[src/rtl/booth_pkg.sv]
// Shared types and defaults for the Booth multiplier operand sequencer.
// The product is the multiplier's {A,Q} pair, so it is twice the operand width.
package booth_pkg;

  localparam int DEFAULT_WIDTH   = 16;
  localparam int DEFAULT_TIMEOUT = 40;
  localparam int PRODUCT_WIDTH   = 2 * DEFAULT_WIDTH;

  typedef enum logic [2:0] {
    IDLE   = 3'd0,
    LOAD_M = 3'd1,
    LOAD_Q = 3'd2,
    WAIT   = 3'd3,
    HOLD   = 3'd4
  } state_t;

endpackage

[src/rtl/booth_watchdog.sv]
// Clear/enable cycle counter that raises tc when it reaches TIMEOUT-1.
// The owner leaves the counting state on tc, so the count never wraps.
module booth_watchdog
  import booth_pkg::*;
#(
  parameter int TIMEOUT = DEFAULT_TIMEOUT
) (
  input  logic clk,
  input  logic rst,
  input  logic clr,
  input  logic en,
  output logic tc
);

  localparam int CW = $clog2(TIMEOUT + 1);

  logic [CW-1:0] count;

  always_ff @(posedge clk) begin
    if (rst || clr) begin
      count <= '0;
    end else if (en) begin
      count <= count + CW'(1);
    end
  end

  assign tc = (count == CW'(TIMEOUT - 1));

endmodule

[src/rtl/booth_operand_sequencer.sv]
// Serialises an operand pair onto the Booth multiplier's shared data_in bus,
// waits for done (guarded by a watchdog) and presents the product downstream.
//
// Handshakes: a transfer happens on a rising edge where valid && ready are both
// high. The input side only offers ready in IDLE; once out_valid is raised the
// product and error flag stay frozen until out_ready completes the transfer.
module booth_operand_sequencer
  import booth_pkg::*;
#(
  parameter int WIDTH   = DEFAULT_WIDTH,
  parameter int TIMEOUT = DEFAULT_TIMEOUT
) (
  input  logic               clk,
  input  logic               rst,
  input  logic               in_valid,
  output logic               in_ready,
  input  logic [WIDTH-1:0]   in_mcand,
  input  logic [WIDTH-1:0]   in_mplier,
  output logic [WIDTH-1:0]   mult_data_in,
  output logic               mult_start,
  input  logic               mult_done,
  input  logic [2*WIDTH-1:0] mult_result,
  output logic               out_valid,
  input  logic               out_ready,
  output logic [2*WIDTH-1:0] out_product,
  output logic               out_error,
  output logic               busy,
  output state_t             dbg_state
);

  state_t           state;
  logic [WIDTH-1:0] mcand_r;
  logic [WIDTH-1:0] mplier_r;
  logic             wd_clr;
  logic             wd_en;
  logic             wd_tc;

  assign wd_clr = (state == LOAD_Q);
  assign wd_en  = (state == WAIT);

  booth_watchdog #(
    .TIMEOUT(TIMEOUT)
  ) u_watchdog (
    .clk(clk),
    .rst(rst),
    .clr(wd_clr),
    .en (wd_en),
    .tc (wd_tc)
  );

  always_ff @(posedge clk) begin
    if (rst) begin
      state       <= IDLE;
      mcand_r     <= '0;
      mplier_r    <= '0;
      in_ready    <= 1'b1;
      mult_start  <= 1'b0;
      out_valid   <= 1'b0;
      out_product <= '0;
      out_error   <= 1'b0;
    end else begin
      case (state)
        IDLE: begin
          if (in_valid && in_ready) begin
            mcand_r    <= in_mcand;
            mplier_r   <= in_mplier;
            in_ready   <= 1'b0;
            mult_start <= 1'b1;
            state      <= LOAD_M;
          end
        end
        LOAD_M: begin
          mult_start <= 1'b0;
          state      <= LOAD_Q;
        end
        LOAD_Q: begin
          state <= WAIT;
        end
        WAIT: begin
          // A done on the terminal watchdog cycle still delivers the real product.
          if (mult_done) begin
            out_product <= mult_result;
            out_error   <= 1'b0;
            out_valid   <= 1'b1;
            state       <= HOLD;
          end else if (wd_tc) begin
            out_product <= '0;
            out_error   <= 1'b1;
            out_valid   <= 1'b1;
            state       <= HOLD;
          end
        end
        HOLD: begin
          if (out_ready) begin
            out_valid <= 1'b0;
            in_ready  <= 1'b1;
            state     <= IDLE;
          end
        end
        default: begin
          state <= IDLE;
        end
      endcase
    end
  end

  // The bus carries the multiplicand only in LOAD_M, then holds the multiplier.
  always_comb begin
    mult_data_in = '0;
    case (state)
      LOAD_M:             mult_data_in = mcand_r;
      LOAD_Q, WAIT, HOLD: mult_data_in = mplier_r;
      default:            mult_data_in = '0;
    endcase
  end

  assign busy      = (state != IDLE);
  assign dbg_state = state;

endmodule

[config.mk]
export PLATFORM = asap7
export DESIGN_NAME = booth_operand_sequencer
export DESIGN_NICKNAME = d
export VERILOG_FILES = /design/src/rtl/booth_pkg.sv /design/src/rtl/booth_watchdog.sv /design/src/rtl/booth_operand_sequencer.sv
export SDC_FILE = /design/constraint.sdc
export NUM_CORES = 1
export LEC_CHECK = 0
export ABC_AREA = 1
export BUFFER_PORTS_ARGS = -buffer_cell BUFx4_ASAP7_75t_R
export CAP_MARGIN = 20
export CORE_UTILIZATION = 45
export CORNER = BC
export CTS_BUF_LIST = BUFx8_ASAP7_75t_R
export DETAILED_ROUTE_END_ITERATION = 10
export PLACE_DENSITY = 0.72
export SLEW_MARGIN = 30
export SYNTH_ARGS = -nofsm -noshare
export SYNTH_HDL_FRONTEND = slang
export SYNTH_SLANG_ARGS = --single-unit
[constraint.sdc]
# times in ps, capacitances in fF
create_clock -name clk -period 424 [get_ports clk]
set_clock_uncertainty 5 [all_clocks]
set_input_delay 42.4 -clock clk [delete_from_list [all_inputs] [get_ports clk]]
set_output_delay 42.4 -clock clk [all_outputs]
set_load 1 [all_outputs]
[asap7_excerpts/config.mk]
# Some lines of asap7/config.mk
# The design's config.mk overrides what is set with ?=.
export DONT_USE_CELLS          = *x1p*_ASAP7* *xp*_ASAP7*
export DONT_USE_CELLS          += SDF* ICG*
export MIN_ROUTING_LAYER       ?= M2
export MIN_CLK_ROUTING_LAYER   ?= M4
export MAX_ROUTING_LAYER       ?= M7
[asap7_excerpts/tech.lef]
# Some lines of asap7/lef/asap7_tech_1x_201209.lef
LAYER M1
  TYPE ROUTING ;
  DIRECTION VERTICAL ;
  PITCH 0.036 ;
  WIDTH 0.018 ;
END M1
LAYER M2
  TYPE ROUTING ;
  DIRECTION HORIZONTAL ;
  WIDTH 0.018 ;
  PITCH 0.045 0.036 ;
END M2
LAYER M3
  TYPE ROUTING ;
  DIRECTION VERTICAL ;
  PITCH 0.036 ;
  WIDTH 0.018 ;
END M3
LAYER M4
  TYPE ROUTING ;
  DIRECTION HORIZONTAL ;
  PITCH 0.048 ;
  WIDTH 0.024 ;
END M4
LAYER M5
  TYPE ROUTING ;
  DIRECTION VERTICAL ;
  PITCH 0.048 ;
  WIDTH 0.024 ;
END M5
LAYER M6
  TYPE ROUTING ;
  DIRECTION HORIZONTAL ;
  PITCH 0.064 ;
  WIDTH 0.032 ;
END M6
LAYER M7
  TYPE ROUTING ;
  DIRECTION VERTICAL ;
  PITCH 0.064 ;
  WIDTH 0.032 ;
  TYPE ROUTING ;
  DIRECTION VERTICAL ;
END M7
# Some lines of asap7/lef/asap7sc7p5t_28_R_1x_220121a.lef
SITE asap7sc7p5t
  CLASS CORE ;
  SIZE 0.054 BY 0.270 ;
END asap7sc7p5t
[asap7_excerpts/setRC.tcl]
# Some lines of asap7/setRC.tcl
# Resistance in kohm and capacitance in fF, per um of wire. Final timing uses extracted values instead.
set_layer_rc -layer M2 -resistance 4.62311E-02 -capacitance 1.84542E-01
set_layer_rc -layer M3 -resistance 3.63251E-02 -capacitance 1.53955E-01
set_layer_rc -layer M4 -resistance 2.03083E-02 -capacitance 1.89434E-01
set_layer_rc -layer M5 -resistance 1.93005E-02 -capacitance 1.71593E-01
set_layer_rc -layer M6 -resistance 1.18619E-02 -capacitance 1.76146E-01
set_layer_rc -layer M7 -resistance 1.25311E-02 -capacitance 1.47030E-01
set_wire_rc -signal -resistance 3.23151E-02 -capacitance 1.73323E-01
set_wire_rc -clock -resistance 5.13971E-02 -capacitance 1.44549E-01
[asap7_excerpts/cells.lib]
/* Excerpt of the cell library that the flow read, with its values unchanged. Cells: for some kinds
   of gate, the type with the most instances after synthesis (run 1). It also covers part of the
   worst setup path after synthesis (run 1). Delay tables are given for some arcs of that path, cut
   to the rows and columns near its slews and loads. Where several tables fit an arc's edges, the
   slowest sets its delay; tables that set no delay on this path are left out. Further tables are
   examples, with their first few index points only. All files have the units and conditions of the
   first. Other cells, attributes and tables are omitted. */
/* asap7/lib/NLDM/asap7sc7p5t_AO_RVT_FF_nldm_211120.lib.gz */
library (asap7sc7p5t_AO_RVT_FF_nldm_211120) {
  delay_model : table_lookup;
  capacitive_load_unit (1,ff);
  leakage_power_unit : "1pW";
  time_unit : "1ps";
  voltage_unit : "1V";
  input_threshold_pct_fall : 50;
  input_threshold_pct_rise : 50;
  nom_temperature : 0;
  nom_voltage : 0.77;
  output_threshold_pct_fall : 50;
  output_threshold_pct_rise : 50;
  slew_lower_threshold_pct_fall : 10;
  slew_lower_threshold_pct_rise : 10;
  slew_upper_threshold_pct_fall : 90;
  slew_upper_threshold_pct_rise : 90;
  operating_conditions (PVT_0P77V_0C) {
    process : 1;
    temperature : 0;
    voltage : 0.77;
  }
  cell (AOI21x1_ASAP7_75t_R) {
    area : 0.11664;
    leakage_power () {
      value : 80.7926;
    }
    pin (Y) {
      direction : output;
      function : "(!A1 * !B) + (!A2 * !B)";
    }
    pin (A1) {
      direction : input;
      capacitance : 1.23979;
    }
    pin (A2) {
      direction : input;
      capacitance : 1.08977;
    }
    pin (B) {
      direction : input;
      capacitance : 1.24162;
    }
  }
}
/* asap7/lib/NLDM/asap7sc7p5t_INVBUF_RVT_FF_nldm_220122.lib.gz */
library (asap7sc7p5t_INVBUF_RVT_FF_nldm_211120) {
  lu_table_template (delay_template_7x7_x1) {
    variable_1 : input_net_transition;
    variable_2 : total_output_net_capacitance;
  }
  cell (BUFx6f_ASAP7_75t_R) {
    area : 0.1458;
    pin (Y) {
      direction : output;
      function : "A";
      timing () {
        related_pin : "A";
        timing_sense : positive_unate;
        timing_type : combinational;
        cell_rise (delay_template_7x7_x1) {
          index_1 ("10, 20, 40");
          index_2 ("11.52, 23.04");
          values ( \
            "17.3573, 22.7503", \
            "19.9247, 25.3504", \
            "23.5191, 28.9429" \
          );
        }
      }
    }
    pin (A) {
      direction : input;
      capacitance : 1.33316;
    }
  }
  cell (INVx1_ASAP7_75t_R) {
    area : 0.04374;
    leakage_power () {
      value : 32.6162;
    }
    pin (Y) {
      direction : output;
      function : "!A";
      timing () {
        related_pin : "A";
        timing_sense : negative_unate;
        timing_type : combinational;
        cell_rise (delay_template_7x7_x1) {
          index_1 ("10, 20, 40, 80");
          index_2 ("0.72, 1.44, 2.88");
          values ( \
            "6.61307, 8.77241, 12.5882", \
            "8.68634, 11.5546, 16.0743", \
            "11.5826, 15.3862, 21.4407", \
            "15.5679, 20.7902, 28.861" \
          );
        }
      }
    }
    pin (A) {
      direction : input;
      capacitance : 0.683716;
    }
  }
}
/* asap7/lib/NLDM/asap7sc7p5t_OA_RVT_FF_nldm_211120.lib.gz */
library (asap7sc7p5t_OA_RVT_FF_nldm_211120) {
  lu_table_template (delay_template_7x7_x1) {
    variable_1 : input_net_transition;
    variable_2 : total_output_net_capacitance;
  }
  cell (OA211x2_ASAP7_75t_R) {
    area : 0.11664;
    leakage_power () {
      value : 109.87;
    }
    pin (Y) {
      direction : output;
      function : "(A1 * B * C) + (A2 * B * C)";
    }
    pin (A1) {
      direction : input;
      capacitance : 0.541166;
    }
    pin (A2) {
      direction : input;
      capacitance : 0.570419;
    }
    pin (B) {
      direction : input;
      capacitance : 0.437017;
    }
    pin (C) {
      direction : input;
      capacitance : 0.447261;
    }
  }
  cell (OAI22x1_ASAP7_75t_R) {
    area : 0.1458;
    pin (Y) {
      direction : output;
      function : "(!A1 * !A2) + (!B1 * !B2)";
      timing () {
        related_pin : "A1";
        timing_sense : negative_unate;
        timing_type : combinational;
        when : "(!A2 * B1 * !B2)";
        cell_fall (delay_template_7x7_x1) {
          index_1 ("10, 20");
          index_2 ("0.72, 1.44");
          values ( \
            "8.78707, 10.2902", \
            "11.0838, 12.966" \
          );
        }
      }
    }
    pin (A1) {
      direction : input;
      capacitance : 1.19764;
    }
    pin (A2) {
      direction : input;
      capacitance : 1.33519;
    }
    pin (B1) {
      direction : input;
      capacitance : 1.10439;
    }
    pin (B2) {
      direction : input;
      capacitance : 1.24926;
    }
  }
}
/* asap7/lib/NLDM/asap7sc7p5t_SIMPLE_RVT_FF_nldm_211120.lib.gz */
library (asap7sc7p5t_SIMPLE_RVT_FF_nldm_250407) {
  lu_table_template (delay_template_7x7) {
    variable_1 : input_net_transition;
    variable_2 : total_output_net_capacitance;
  }
  cell (NAND2x1_ASAP7_75t_R) {
    area : 0.08748;
    cell_leakage_power : 73.0228;
    leakage_power () {
      value : 73.0228;
    }
    pin (Y) {
      direction : output;
      function : "(!A) + (!B)";
      timing () {
        related_pin : "B";
        timing_sense : negative_unate;
        timing_type : combinational;
        cell_fall (delay_template_7x7) {
          index_1 ("10, 20, 40");
          index_2 ("2.88, 5.76");
          values ( \
            "11.0664, 16.9149", \
            "13.8238, 19.9753", \
            "17.3905, 25.3686" \
          );
        }
      }
    }
    pin (A) {
      direction : input;
      capacitance : 1.07898;
    }
    pin (B) {
      direction : input;
      capacitance : 1.08055;
    }
  }
  cell (NOR2x2_ASAP7_75t_R) {
    area : 0.1458;
    pin (Y) {
      direction : output;
      function : "(!A * !B)";
      timing () {
        related_pin : "B";
        timing_sense : negative_unate;
        timing_type : combinational;
        cell_rise (delay_template_7x7) {
          index_1 ("20, 40");
          index_2 ("5.76, 11.52, 23.04");
          values ( \
            "16.54, 24.08, 38.9748", \
            "21.14, 30.3126, 45.4381" \
          );
        }
      }
    }
    pin (A) {
      direction : input;
      capacitance : 2.10831;
    }
    pin (B) {
      direction : input;
      capacitance : 2.22658;
    }
  }
}
/* asap7/lib/NLDM/asap7sc7p5t_SEQ_RVT_FF_nldm_220123.lib */
library (asap7sc7p5t_SEQ_RVT_FF_nldm_220123) {
  lu_table_template (delay_template_7x7) {
    variable_1 : input_net_transition;
    variable_2 : total_output_net_capacitance;
  }
  power_lut_template (passive_power_template_7x1) {
    variable_1 : input_transition_time;
  }
  cell (DFFHQNx1_ASAP7_75t_R) {
    area : 0.2916;
    leakage_power () {
      value : 150.698;
    }
    pin (QN) {
      direction : output;
      function : "IQN";
      timing () {
        related_pin : "CLK";
        timing_sense : non_unate;
        timing_type : rising_edge;
        cell_fall (delay_template_7x7) {
          index_1 ("5, 10");
          index_2 ("5.76, 11.52");
          values ( \
            "50.4255, 65.2031", \
            "51.954, 66.7169" \
          );
        }
      }
    }
    pin (CLK) {
      direction : input;
      capacitance : 0.52201;
      internal_power () {
        when : "(!D * !QN)";
        fall_power (passive_power_template_7x1) {
          index_1 ("5, 10, 20");
          values ( \
            "0.729938, 0.724046, 0.718802" \
          );
        }
      }
    }
    pin (D) {
      direction : input;
      capacitance : 0.62135;
    }
    ff (IQN,IQNN) {
      clocked_on : "CLK";
      next_state : "!D";
    }
  }
}
* The excerpt's cells in the synthesized netlist (run 1)
** Instances and area
- NAND2x1 :: number 104, area of all instances 9.098 µm²
- DFFHQNx1 :: number 77, area of all instances 22.453 µm²
- INVx1 :: number 51, area of all instances 2.231 µm²
- AOI21x1 :: number 38, area of all instances 4.432 µm²
- OA211x2 :: number 34, area of all instances 3.966 µm²
- OAI22x1 :: number 16, area of all instances 2.333 µm²
- BUFx6f :: number 9, area of all instances 1.312 µm²
- NOR2x2 :: number 2, area of all instances 0.292 µm²
- types not in the excerpt (18) :: number 57, area of all instances 5.788 µm²
- total :: number 388, area of all instances 51.905 µm²

* Slew, load and delay along the worst setup path after synthesis (run 1)
Ideal clock, no wire load.
** Start of the path
- Path type :: reg2out
- Clock arrival at the launching flip-flop :: 0.0 ps
** Arc by arc
- DFFHQNx1 :: timing arc CLK -> QN, edges rise -> fall, input slew 0.0 ps, fanout 4, load 7.41 fF, arc delay 53.1 ps
- NAND2x1 :: timing arc B -> Y, edges fall -> rise, input slew 45.8 ps, fanout 3, load 3.45 fF, arc delay 25.8 ps
- NOR2x1 :: timing arc B -> Y, edges rise -> fall, input slew 31.3 ps, fanout 2, load 1.76 fF, arc delay 14.3 ps
- INVx1 :: timing arc A -> Y, edges fall -> rise, input slew 20.9 ps, fanout 2, load 1.69 fF, arc delay 12.5 ps
- NAND2x1 :: timing arc B -> Y, edges rise -> fall, input slew 15.4 ps, fanout 2, load 3.30 fF, arc delay 13.4 ps
- NOR2x2 :: timing arc B -> Y, edges fall -> rise, input slew 21.1 ps, fanout 7, load 8.42 fF, arc delay 20.3 ps
- BUFx6f :: timing arc A -> Y, edges rise -> rise, input slew 30.1 ps, fanout 10, load 11.81 fF, arc delay 21.9 ps
- OAI22x1 :: timing arc A1 -> Y, edges rise -> fall, input slew 15.7 ps, fanout 1, load 1.00 fF, arc delay 10.8 ps
** At the end point
- Data arrival time :: 172.2 ps
- Required time :: 376.6 ps
- Setup slack :: 204.4 ps

==> results of run 1 <==
critical path, delay by kind of cell, from the launching register on:
| family | cells | cell delay [ps] |
|---|---|---|
| simple gates | 4 | 93 |
| flops | 1 | 57 |
| buf+inv | 2 | 36 |
| compound gates | 1 | 18 |
Yosys cell counts:
| cell | n |
|---|---|
| INVx5 | 1 |
| BUFx6f | 9 |
| DFFHQNx1 | 77 |
| INVx1 | 51 |
| NOR2x2 | 2 |
| NAND2x2 | 6 |
| BUFx2 | 12 |
| NOR2x1 | 12 |
| OAI21x1 | 6 |
| INVx8 | 1 |
| OA21x2 | 2 |
| AOI21x1 | 38 |
| AOI211x1 | 1 |
| NAND3x1 | 2 |
| INVx4 | 1 |
| AND3x1 | 3 |
| AO21x1 | 2 |
| AND2x2 | 3 |
| OAI22x1 | 16 |
| OR2x2 | 1 |
| XOR2x2 | 1 |
| BUFx3 | 1 |
| NAND2x1 | 104 |
| INVx2 | 1 |
| NOR3x1 | 1 |
| OA211x2 | 34 |
layout by cell type (no fill, tap or decap), drive strengths merged:
cell      n
DFFHQN   77
OA211    34
XOR2      1
AND3      3
OR2       1
NOR3      1
NOR2     14
NAND3     2
NAND2   110
OA21      2
AND2      3
BUF     138
OAI21     6
AOI21    38
INV      60
OAI22    16
AOI211    1
AO21      2
flip-flops by register name (all words and copies together), names as in the netlist:
| signal | cells |
|---|---|
| out_valid | 1 |
| u_watchdog.count | 6 |
| mult_start | 1 |
| in_ready | 1 |
| dbg_state | 3 |
| out_error | 1 |
| mcand_r | 16 |
| mplier_r | 16 |
| out_product | 32 |
kinds of logic after synthesis:
group / count (synthesis)
xor+xnor: 1
compound gates: 99
simple gates: 134
buf+inv: 77
flops: 77
power groups by stage:
stage	clock network, mW	registers (mW)	logic (mW)
finish	0.213	0.376	0.269
global route	0.225	0.379	0.284
CTS	0.216	0.377	0.268
detailed placement	0	0.385	0.267
global placement	0	0.385	0.265
floorplan	0	0.382	0.198
per-stage QoR:
stage / setup slack (ps) / std cells / utilization
3_5_place_dp: 165 / 569 / 0.575
4_1_cts: 125 / 585 / 0.594
3_3_place_gp: 167 / 569 / 0.575
5_1_grt: 111 / 587 / 0.599
6_report: 123 / 587 / 0.599
2_1_floorplan: 204 / 388 / -
routing by layer:
layer / routed length, um / global-route usage
M6: 0 / 0
M2: 388 / 0.163
M7: 0 / 0
M4: 127 / 0.0515
M3: 447 / 0.141
M5: 54 / 0.0330
area by class of cell:
class                   instances  area share
clock inverters                 5     0.00346
well taps                      78      0.0337
multi-input cells             234       0.365
repair buffers                127       0.198
clock buffers                  11      0.0285
inverters                      55      0.0389
flip-flops and latches         77       0.333
final timing paths:
kind                                                 from                      endpoint  slack (ps)  depth (start not counted)
worst min register to register      in_ready$_SDFFE_PP1P_         in_ready$_SDFFE_PP1P_          39                          3
worst min-delay path                      mult_result[17]  out_product[17]$_SDFFE_PP0P_          18                          3
worst max-delay path            dbg_state[1]$_SDFFE_PP0P_               mult_data_in[7]         123                          7
worst max register to register  dbg_state[2]$_SDFFE_PP0P_   out_product[5]$_SDFFE_PP0P_         170                          7
==> flow_summary.json, run 1 <==
{
  "status": "completed",
  "pin_count": 125,
  "cts_htree_levels": 3,
  "synth_warnings": 1,
  "rows": 39,
  "power.internal_uw": 599,
  "syn_area_per_cell_um2": 0.134,
  "layout.nets": 573,
  "worst_path_largest_cell_delay_ps": 57,
  "grt_max_degree": 66,
  "drv_cap": 0,
  "diodes": 0,
  "crit_top_cell": "NAND2x1",
  "cts-resized-gates": 0,
  "clock_path_buffers": 2,
  "synth_area_um2": 51.9,
  "n_fill_cell": 608,
  "routabilityCongestion": 0.542,
  "finalPower_uw": 859,
  "ir_drop_v": 0.00531,
  "switchingPower_uw": 260,
  "cp-end-kind": "output port",
  "share_comb_of_total_power": 0.313,
  "cts_root_buf": "BUFx8",
  "multi_input_area_um2": 24.6,
  "yosysTopAreaCell": "DFFHQNx1",
  "final-setup-viol-count": 0,
  "die_y_um": 12.7,
  "insertion_delay_ps": 40,
  "rsz0062_at_grt": "false",
  "track_usage": 0.0784,
  "worstSetupPathType": "flip-flop to output port",
  "fmax_ghz": 3.33,
  "fp.dieW_um": 12.7,
  "final_max_slew_viol_count": 0,
  "cts_tree": "done",
  "finalHoldViolations": 0,
  "cts.sinks": 77,
  "numCtsBuffers": 9,
  "firstDrtPassIters": 3,
  "timing.hold.ws_ps": 17.8,
  "crit_chain": "NAND2x1 > NOR2x1 > INVx1 > NAND2x1 > NOR2x2 > OAI22x1 > BUFx4",
  "start_util": 0.461,
  "worstMarginPinSlew_ps": 163,
  "layout_min_cycle_time_ps": 301,
  "grt_overflow": 0,
  "setup_tns_ps": 0,
  "startpoint_type": "flip-flop",
  "first_iter_violations": 77,
  "yosysTopAreaCellShare": 0.433,
  "power_frac_seq": 0.438,
  "grt_first_pass_wirelength_um": 1650,
  "die_area_um2": 162,
  "vias": 3543,
  "crit_required_ps": 377,
  "postCtsSetupBuffers": 0,
  "drt-vias-per-instance": 6.04,
  "yosys.area_share.adder": 0,
  "synthXorXnorAreaFrac": 0.00309,
  "synth_nets": 457,
  "fin_area_um2": 67.4,
  "total_leakage_power_nw": 43.8,
  "regArea_um2": 22.5,
  "synth_cell_types": 26,
  "syn2layout_area_growth_pct": 29.9,
  "synth_cells": 388,
  "drive_gt1_frac": 0.379,
  "fin_crit_sh": 0.709,
  "dpl-instance-area_um2": 64.7,
  "path_clk_slew_ps": 13,
  "synth_seq_area_share": 0.433,
  "drtAntennaViolNets": 0,
  "cpMaxStageDelayCell": "DFFHQNx1",
  "synthTopCellsByArea": "DFFHQNx1 43%, NAND2x1 18%, AOI21x1 8.5%, OA211x2 7.6%, OAI22x1 4.5%",
  "portBuffers": 124,
  "synthSimpleGateAreaFrac": 0.239,
  "hpwl_um": 749,
  "synth_compound_area_frac": 0.231,
  "drc": 0,
  "clockPowerShare": 0.249,
  "design.core.area_um2": 113,
  "power.density_nw_per_um2": 12700,
  "arrival_ps": 253,
  "routed_wirelength_um": 1020,
  "max_slew_margin": 0.489,
  "ctsHoldBuffers": 0,
  "avgRoutedWirePerCell_um": 1.73,
  "synth_comb_area_leader": "simple AND/OR/NAND/NOR gates",
  "ys_ff_latch": 77,
  "grt_pass1_vias": 3578,
  "crit_fanout": 16,
  "hp-class": "primary input to flip-flop",
  "switching_share": 0.303
}
Note: power is estimated with default switching activity, not from simulation.
==> run 2, diff against run 1 <==
Clock period 424 ps to 300 ps, I/O delays scaled along.
==> run 2 against run 1 <==
Wire length grew 0.39%. Register-to-register slack lost 96 ps. Die area stayed put. Critical path depth did not move. Clock power rose by 39%. Design area fell by 0.24%. Highest routed layer unchanged. Sequential power rose by 41%. First-iteration DRC count is 6.5% higher. Flip-flop and latch count unchanged. Final cell count is 0.34% higher. Total power rose by 40%.
==> flow_summary.json, run 2 (synthesized netlist as in run 1, its figures left out) <==
{
  "crit_top_cell": "NAND2x1",
  "design.core.area_um2": 113,
  "setup_tns_ps": 0,
  "regMostFlops": "out_product",
  "fin_crit_sh": 0.947,
  "multi_input_area_um2": 24.6,
  "whs_path_depth": 3,
  "crit_fanout": 16,
  "path_clk_slew_ps": 13,
  "busiest_layer": "M2",
  "pin_count": 125,
  "power.density_nw_per_um2": 17800,
  "arrival_ps": 249,
  "use_m2": 0.171,
  "clock_path_buffers": 2,
  "ctsHoldBuffers": 0,
  "routabilityCongestion": 0.538,
  "power_frac_seq": 0.444,
  "drc": 0,
  "cpMaxStageDelayCell": "DFFHQNx1",
  "largest_reg_flops": 32,
  "cp.depth": 7,
  "drv_cap": 0,
  "cts_root_buf": "BUFx8",
  "hpwl_um": 781,
  "crit_chain": "NAND2x1 > NOR2x1 > INVx1 > NAND2x1 > NOR2x2 > OAI22x1 > BUFx4",
  "insertion_delay_ps": 40,
  "finalHoldViolations": 0,
  "grt_max_degree": 39,
  "syn2layout_area_growth_pct": 29.6,
  "track_usage": 0.0787,
  "regArea_um2": 22.5,
  "drt-vias-per-instance": 6.12,
  "ir_drop_v": 0.00840,
  "n_fill_cell": 578,
  "firstDrtPassIters": 4,
  "hp-class": "primary input to flip-flop",
  "finalPower_mw": 1.20,
  "dpl-instance-area_um2": 65.2,
  "fmax_ghz": 3.52,
  "total_leakage_power_nw": 43.6,
  "worstRegToRegCells": 8,
  "cts-resized-gates": 0,
  "final-setup-viol-count": 0,
  "die_y_um": 12.7,
  "grt_pass1_vias": 3620,
  "max_slew_margin": 0.543,
  "rsz0062_at_grt": "false",
  "switching_share": 0.311,
  "die_area_um2": 162,
  "rows": 39,
  "final_max_slew_viol_count": 0,
  "numCtsBuffers": 9,
  "avgRoutedWirePerCell_um": 1.74,
  "cts.sinks": 77,
  "use_m4": 0.0522,
  "layout_min_cycle_time_ps": 284,
  "crit_family": "simple AND/OR/NAND/NOR gates",
  "start_util": 0.461,
  "grt_first_pass_wirelength_um": 1670,
  "largestRegisters": "out_product x32, mcand_r x16, mplier_r x16",
  "worstMarginPinSlew_ps": 146,
  "timing.hold.ws_ps": 5.47,
  "use_m3": 0.137,
  "portBuffers": 124,
  "layout.nets": 575,
  "grt_overflow": 0,
  "cp_num_buf_inv": 2,
  "final_common_cell": "BUFx4",
  "diodes": 0,
  "status": "completed",
  "fp.dieW_um": 12.7,
  "postCtsSetupBuffers": 0,
  "clockPowerShare": 0.247,
  "drtAntennaViolNets": 0,
  "vias": 3605,
  "drive_gt1_frac": 0.386,
  "share_comb_of_total_power": 0.309,
  "worst_path_largest_cell_delay_ps": 57,
  "final_cell_mix": "124 x BUFx4, 103 x NAND2x1, 77 x DFFHQNx1",
  "cts_htree_levels": 3,
  "routed_wirelength_um": 1020,
  "switchingPower_uw": 373,
  "startpoint_type": "flip-flop",
  "cp-end-kind": "output port",
  "worstSetupPathType": "flip-flop to output port",
  "crit_required_ps": 265,
  "first_iter_violations": 82,
  "fin_area_um2": 67.3,
  "power.internal_uw": 826,
  "cts_tree": "done"
}
-- run 2: worst min-delay path: stages --
cell     delay [ps]
BUFx4            16
NAND2x1           9
AOI21x1           8
-- run 2: power groups by stage --
| stage | registers [mW] | clock network (mW) | logic [mW] |
|---|---|---|---|
| 6_report | 0.532 | 0.296 | 0.371 |
| 5_1_grt | 0.535 | 0.313 | 0.389 |
| 4_1_cts | 0.533 | 0.300 | 0.374 |
| 3_5_place_dp | 0.545 | 0 | 0.372 |
| 3_3_place_gp | 0.545 | 0 | 0.369 |
| 2_1_floorplan | 0.540 | 0 | 0.280 |
-- run 2: path summary, 6_finish.rpt --
path / startpoint / endpoint / slack [ps]
worst min register to register: out_error$_SDFFE_PP0P_ / out_error$_SDFFE_PP0P_ / 39
worst max-delay path: dbg_state[1]$_SDFFE_PP0P_ / mult_data_in[13] / 16
worst min-delay path: mult_result[9] / out_product[9]$_SDFFE_PP0P_ / 5
worst max register to register: dbg_state[2]$_SDFFE_PP0P_ / out_product[9]$_SDFFE_PP0P_ / 74
-- run 2: cell type report --
| type | instances | share of cell area |
|---|---|---|
| multi-input combinational | 234 | 0.366 |
| sequential | 77 | 0.334 |
| timing repair buffer | 129 | 0.196 |
| inverter | 55 | 0.0390 |
| tap | 78 | 0.0338 |
| clock buffer | 10 | 0.0260 |
| clock inverter | 6 | 0.00542 |
-- run 2: metrics by stage --
stage                     instances  setup WS [ps]   util
after floorplan                 388           92.8      -
after global placement          573           60.8  0.579
after detailed placement        573           59.1  0.579
after CTS                       589           15.2  0.598
after global routing            589           4.51  0.598
final                           589           15.9  0.598
-- run 2: metal layers --
layer,wire length [um],vias to the layer above
M4,131,64
M7,0,-
M3,454,229
M5,52,0
M1,-,1482
M2,384,1830
M6,0,0
==> run 3, diff against run 2 <==
Settings changed: CAP_MARGIN 20 to 5.
Clock period 300 ps to 340 ps, I/O delays scaled along.
==> run 3 against run 2 <==
Design area rose by 0.24%. Critical path depth did not move. Core utilization rose by 0.14 points. Largest cell class unchanged.
==> flow_summary.json, run 3 (synthesized netlist as in run 1, its figures left out) <==
{
  "design.core.area_um2": 113,
  "grt_pass1_vias": 3565,
  "drv_cap": 0,
  "max_slew_margin": 0.557,
  "track_usage": 0.0761,
  "diodes": 0,
  "worstRegToRegCells": 8,
  "cts.sinks": 77,
  "r2r_start": "dbg_state[2]$_SDFFE_PP0P_",
  "cts_htree_levels": 3,
  "fp.dieW_um": 12.7,
  "crit_required_ps": 301,
  "multi_input_area_um2": 24.6,
  "fin_util": 0.599,
  "first_iter_violations": 50,
  "rsz0062_at_grt": "false",
  "die_y_um": 12.7,
  "startpoint_type": "flip-flop",
  "firstDrtPassIters": 4,
  "insertion_delay_ps": 40,
  "rr_endpoint": "out_product[31]$_SDFFE_PP0P_",
  "power_frac_seq": 0.433,
  "pin_count": 125,
  "power.internal_uw": 753,
  "cts-resized-gates": 0,
  "grt_max_degree": 39,
  "finalHoldViolations": 0,
  "grt_overflow": 0,
  "numCtsBuffers": 9,
  "total_leakage_power_nw": 43.7,
  "hp-class": "primary input to flip-flop",
  "ir_drop_v": 0.00718,
  "status": "completed",
  "holdPathEnd": "out_product[9]$_SDFFE_PP0P_",
  "postCtsSetupBuffers": 0,
  "crit_fanout": 16,
  "avgRoutedWirePerCell_um": 1.69,
  "whs_path_depth": 3,
  "drt-vias-per-instance": 6.10,
  "layout_min_cycle_time_ps": 288,
  "regMostFlops": "out_product",
  "switching_share": 0.305,
  "setup_tns_ps": 0,
  "n_fill_cell": 607,
  "final_common_cell": "BUFx4",
  "share_comb_of_total_power": 0.301,
  "hp-start": "mult_result[9]",
  "cts_root_buf": "BUFx8",
  "largest_reg_flops": 32,
  "drive_gt1_frac": 0.386,
  "grt_first_pass_wirelength_um": 1620,
  "routed_wirelength_um": 992,
  "layout.nets": 574,
  "clock_path_buffers": 2,
  "switchingPower_uw": 330,
  "regArea_um2": 22.5,
  "routabilityCongestion": 0.539,
  "cp-end-kind": "output port",
  "rows": 39,
  "syn2layout_area_growth_pct": 29.9,
  "fin_crit_sh": 0.847,
  "start_util": 0.461,
  "hpwl_um": 760,
  "clockPowerShare": 0.266,
  "path_clk_slew_ps": 13,
  "drtAntennaViolNets": 0,
  "cts_tree": "done",
  "vias": 3586,
  "drc": 0,
  "final-setup-viol-count": 0,
  "ctsHoldBuffers": 0,
  "portBuffers": 124,
  "largestRegisters": "out_product x32, mcand_r x16, mplier_r x16",
  "die_area_um2": 162,
  "fmax_ghz": 3.47,
  "worstMarginPinSlew_ps": 142,
  "final_cell_mix": "124 x BUFx4, 103 x NAND2x1, 77 x DFFHQNx1",
  "worstSetupPathType": "flip-flop to output port",
  "arrival_ps": 249,
  "final_max_slew_viol_count": 0,
  "power.density_nw_per_um2": 16100,
  "rrSetupSlack_ps": 100
}
## run 3: per-layer routing
layer	up-vias	track usage	wire length, um
M7	-	0	0
M6	0	0	0
M5	0	0.0343	52
M4	67	0.0464	120
M3	194	0.133	438
M2	1845	0.164	382
M1	1480	-	-
## run 3: power groups by stage
stage	sequential [mW]	combinational (mW)	clock, mW
floorplan	0.477	0.247	0
finish	0.470	0.326	0.288
CTS	0.470	0.328	0.291
global route	0.473	0.342	0.301
detailed placement	0.481	0.327	0
global placement	0.482	0.322	0
## run 3: worst max-delay path: stages (launching register included)
cell and delay, ps:
DFFHQNx1 57, NAND2x1 27, NOR2x1 15, INVx1 13, NAND2x1 14, NOR2x2 33
OAI22x1 18, BUFx4 23
## run 3: area by class of cell
class                      count  area share
timing repair buffer         128       0.195
clock buffer                  12      0.0311
sequential                    77       0.333
multi-input combinational    234       0.365
tap                           78      0.0337
inverter                      55      0.0389
clock inverter                 4     0.00389
## run 3: how the worst max path moves through the flow
stage                                   start                 endpoint  cells past startpoint
finish              dbg_state[1]$_SDFFE_PP0P_         mult_data_in[10]                      7
global route        dbg_state[1]$_SDFFE_PP0P_         mult_data_in[10]                      7
CTS                 dbg_state[1]$_SDFFE_PP0P_         mult_data_in[10]                      7
detailed placement  dbg_state[1]$_SDFFE_PP0P_         mult_data_in[10]                      7
global placement                          rst  mcand_r[9]$_SDFFE_PP0P_                      3
floorplan           dbg_state[1]$_SDFFE_PP0P_         mult_data_in[10]                      7
## run 3: metrics by stage
| step | instance area [um^2] | std cells | power, mW | setup slack (ps) | hold slack [ps] |
|---|---|---|---|---|---|
| CTS | 67.4 | 588 | 1.09 | 52.3 | 9.20 |
| global placement | 65.1 | 572 | 0.804 | 98.6 | 37.4 |
| detailed placement | 65.1 | 572 | 0.808 | 96.5 | 37.2 |
| finish | 67.4 | 588 | 1.08 | 51.9 | 9.77 |
| global route | 67.4 | 588 | 1.12 | 40.2 | 8.42 |
| floorplan | 51.9 | 388 | 0.723 | 129 | 34.0 |
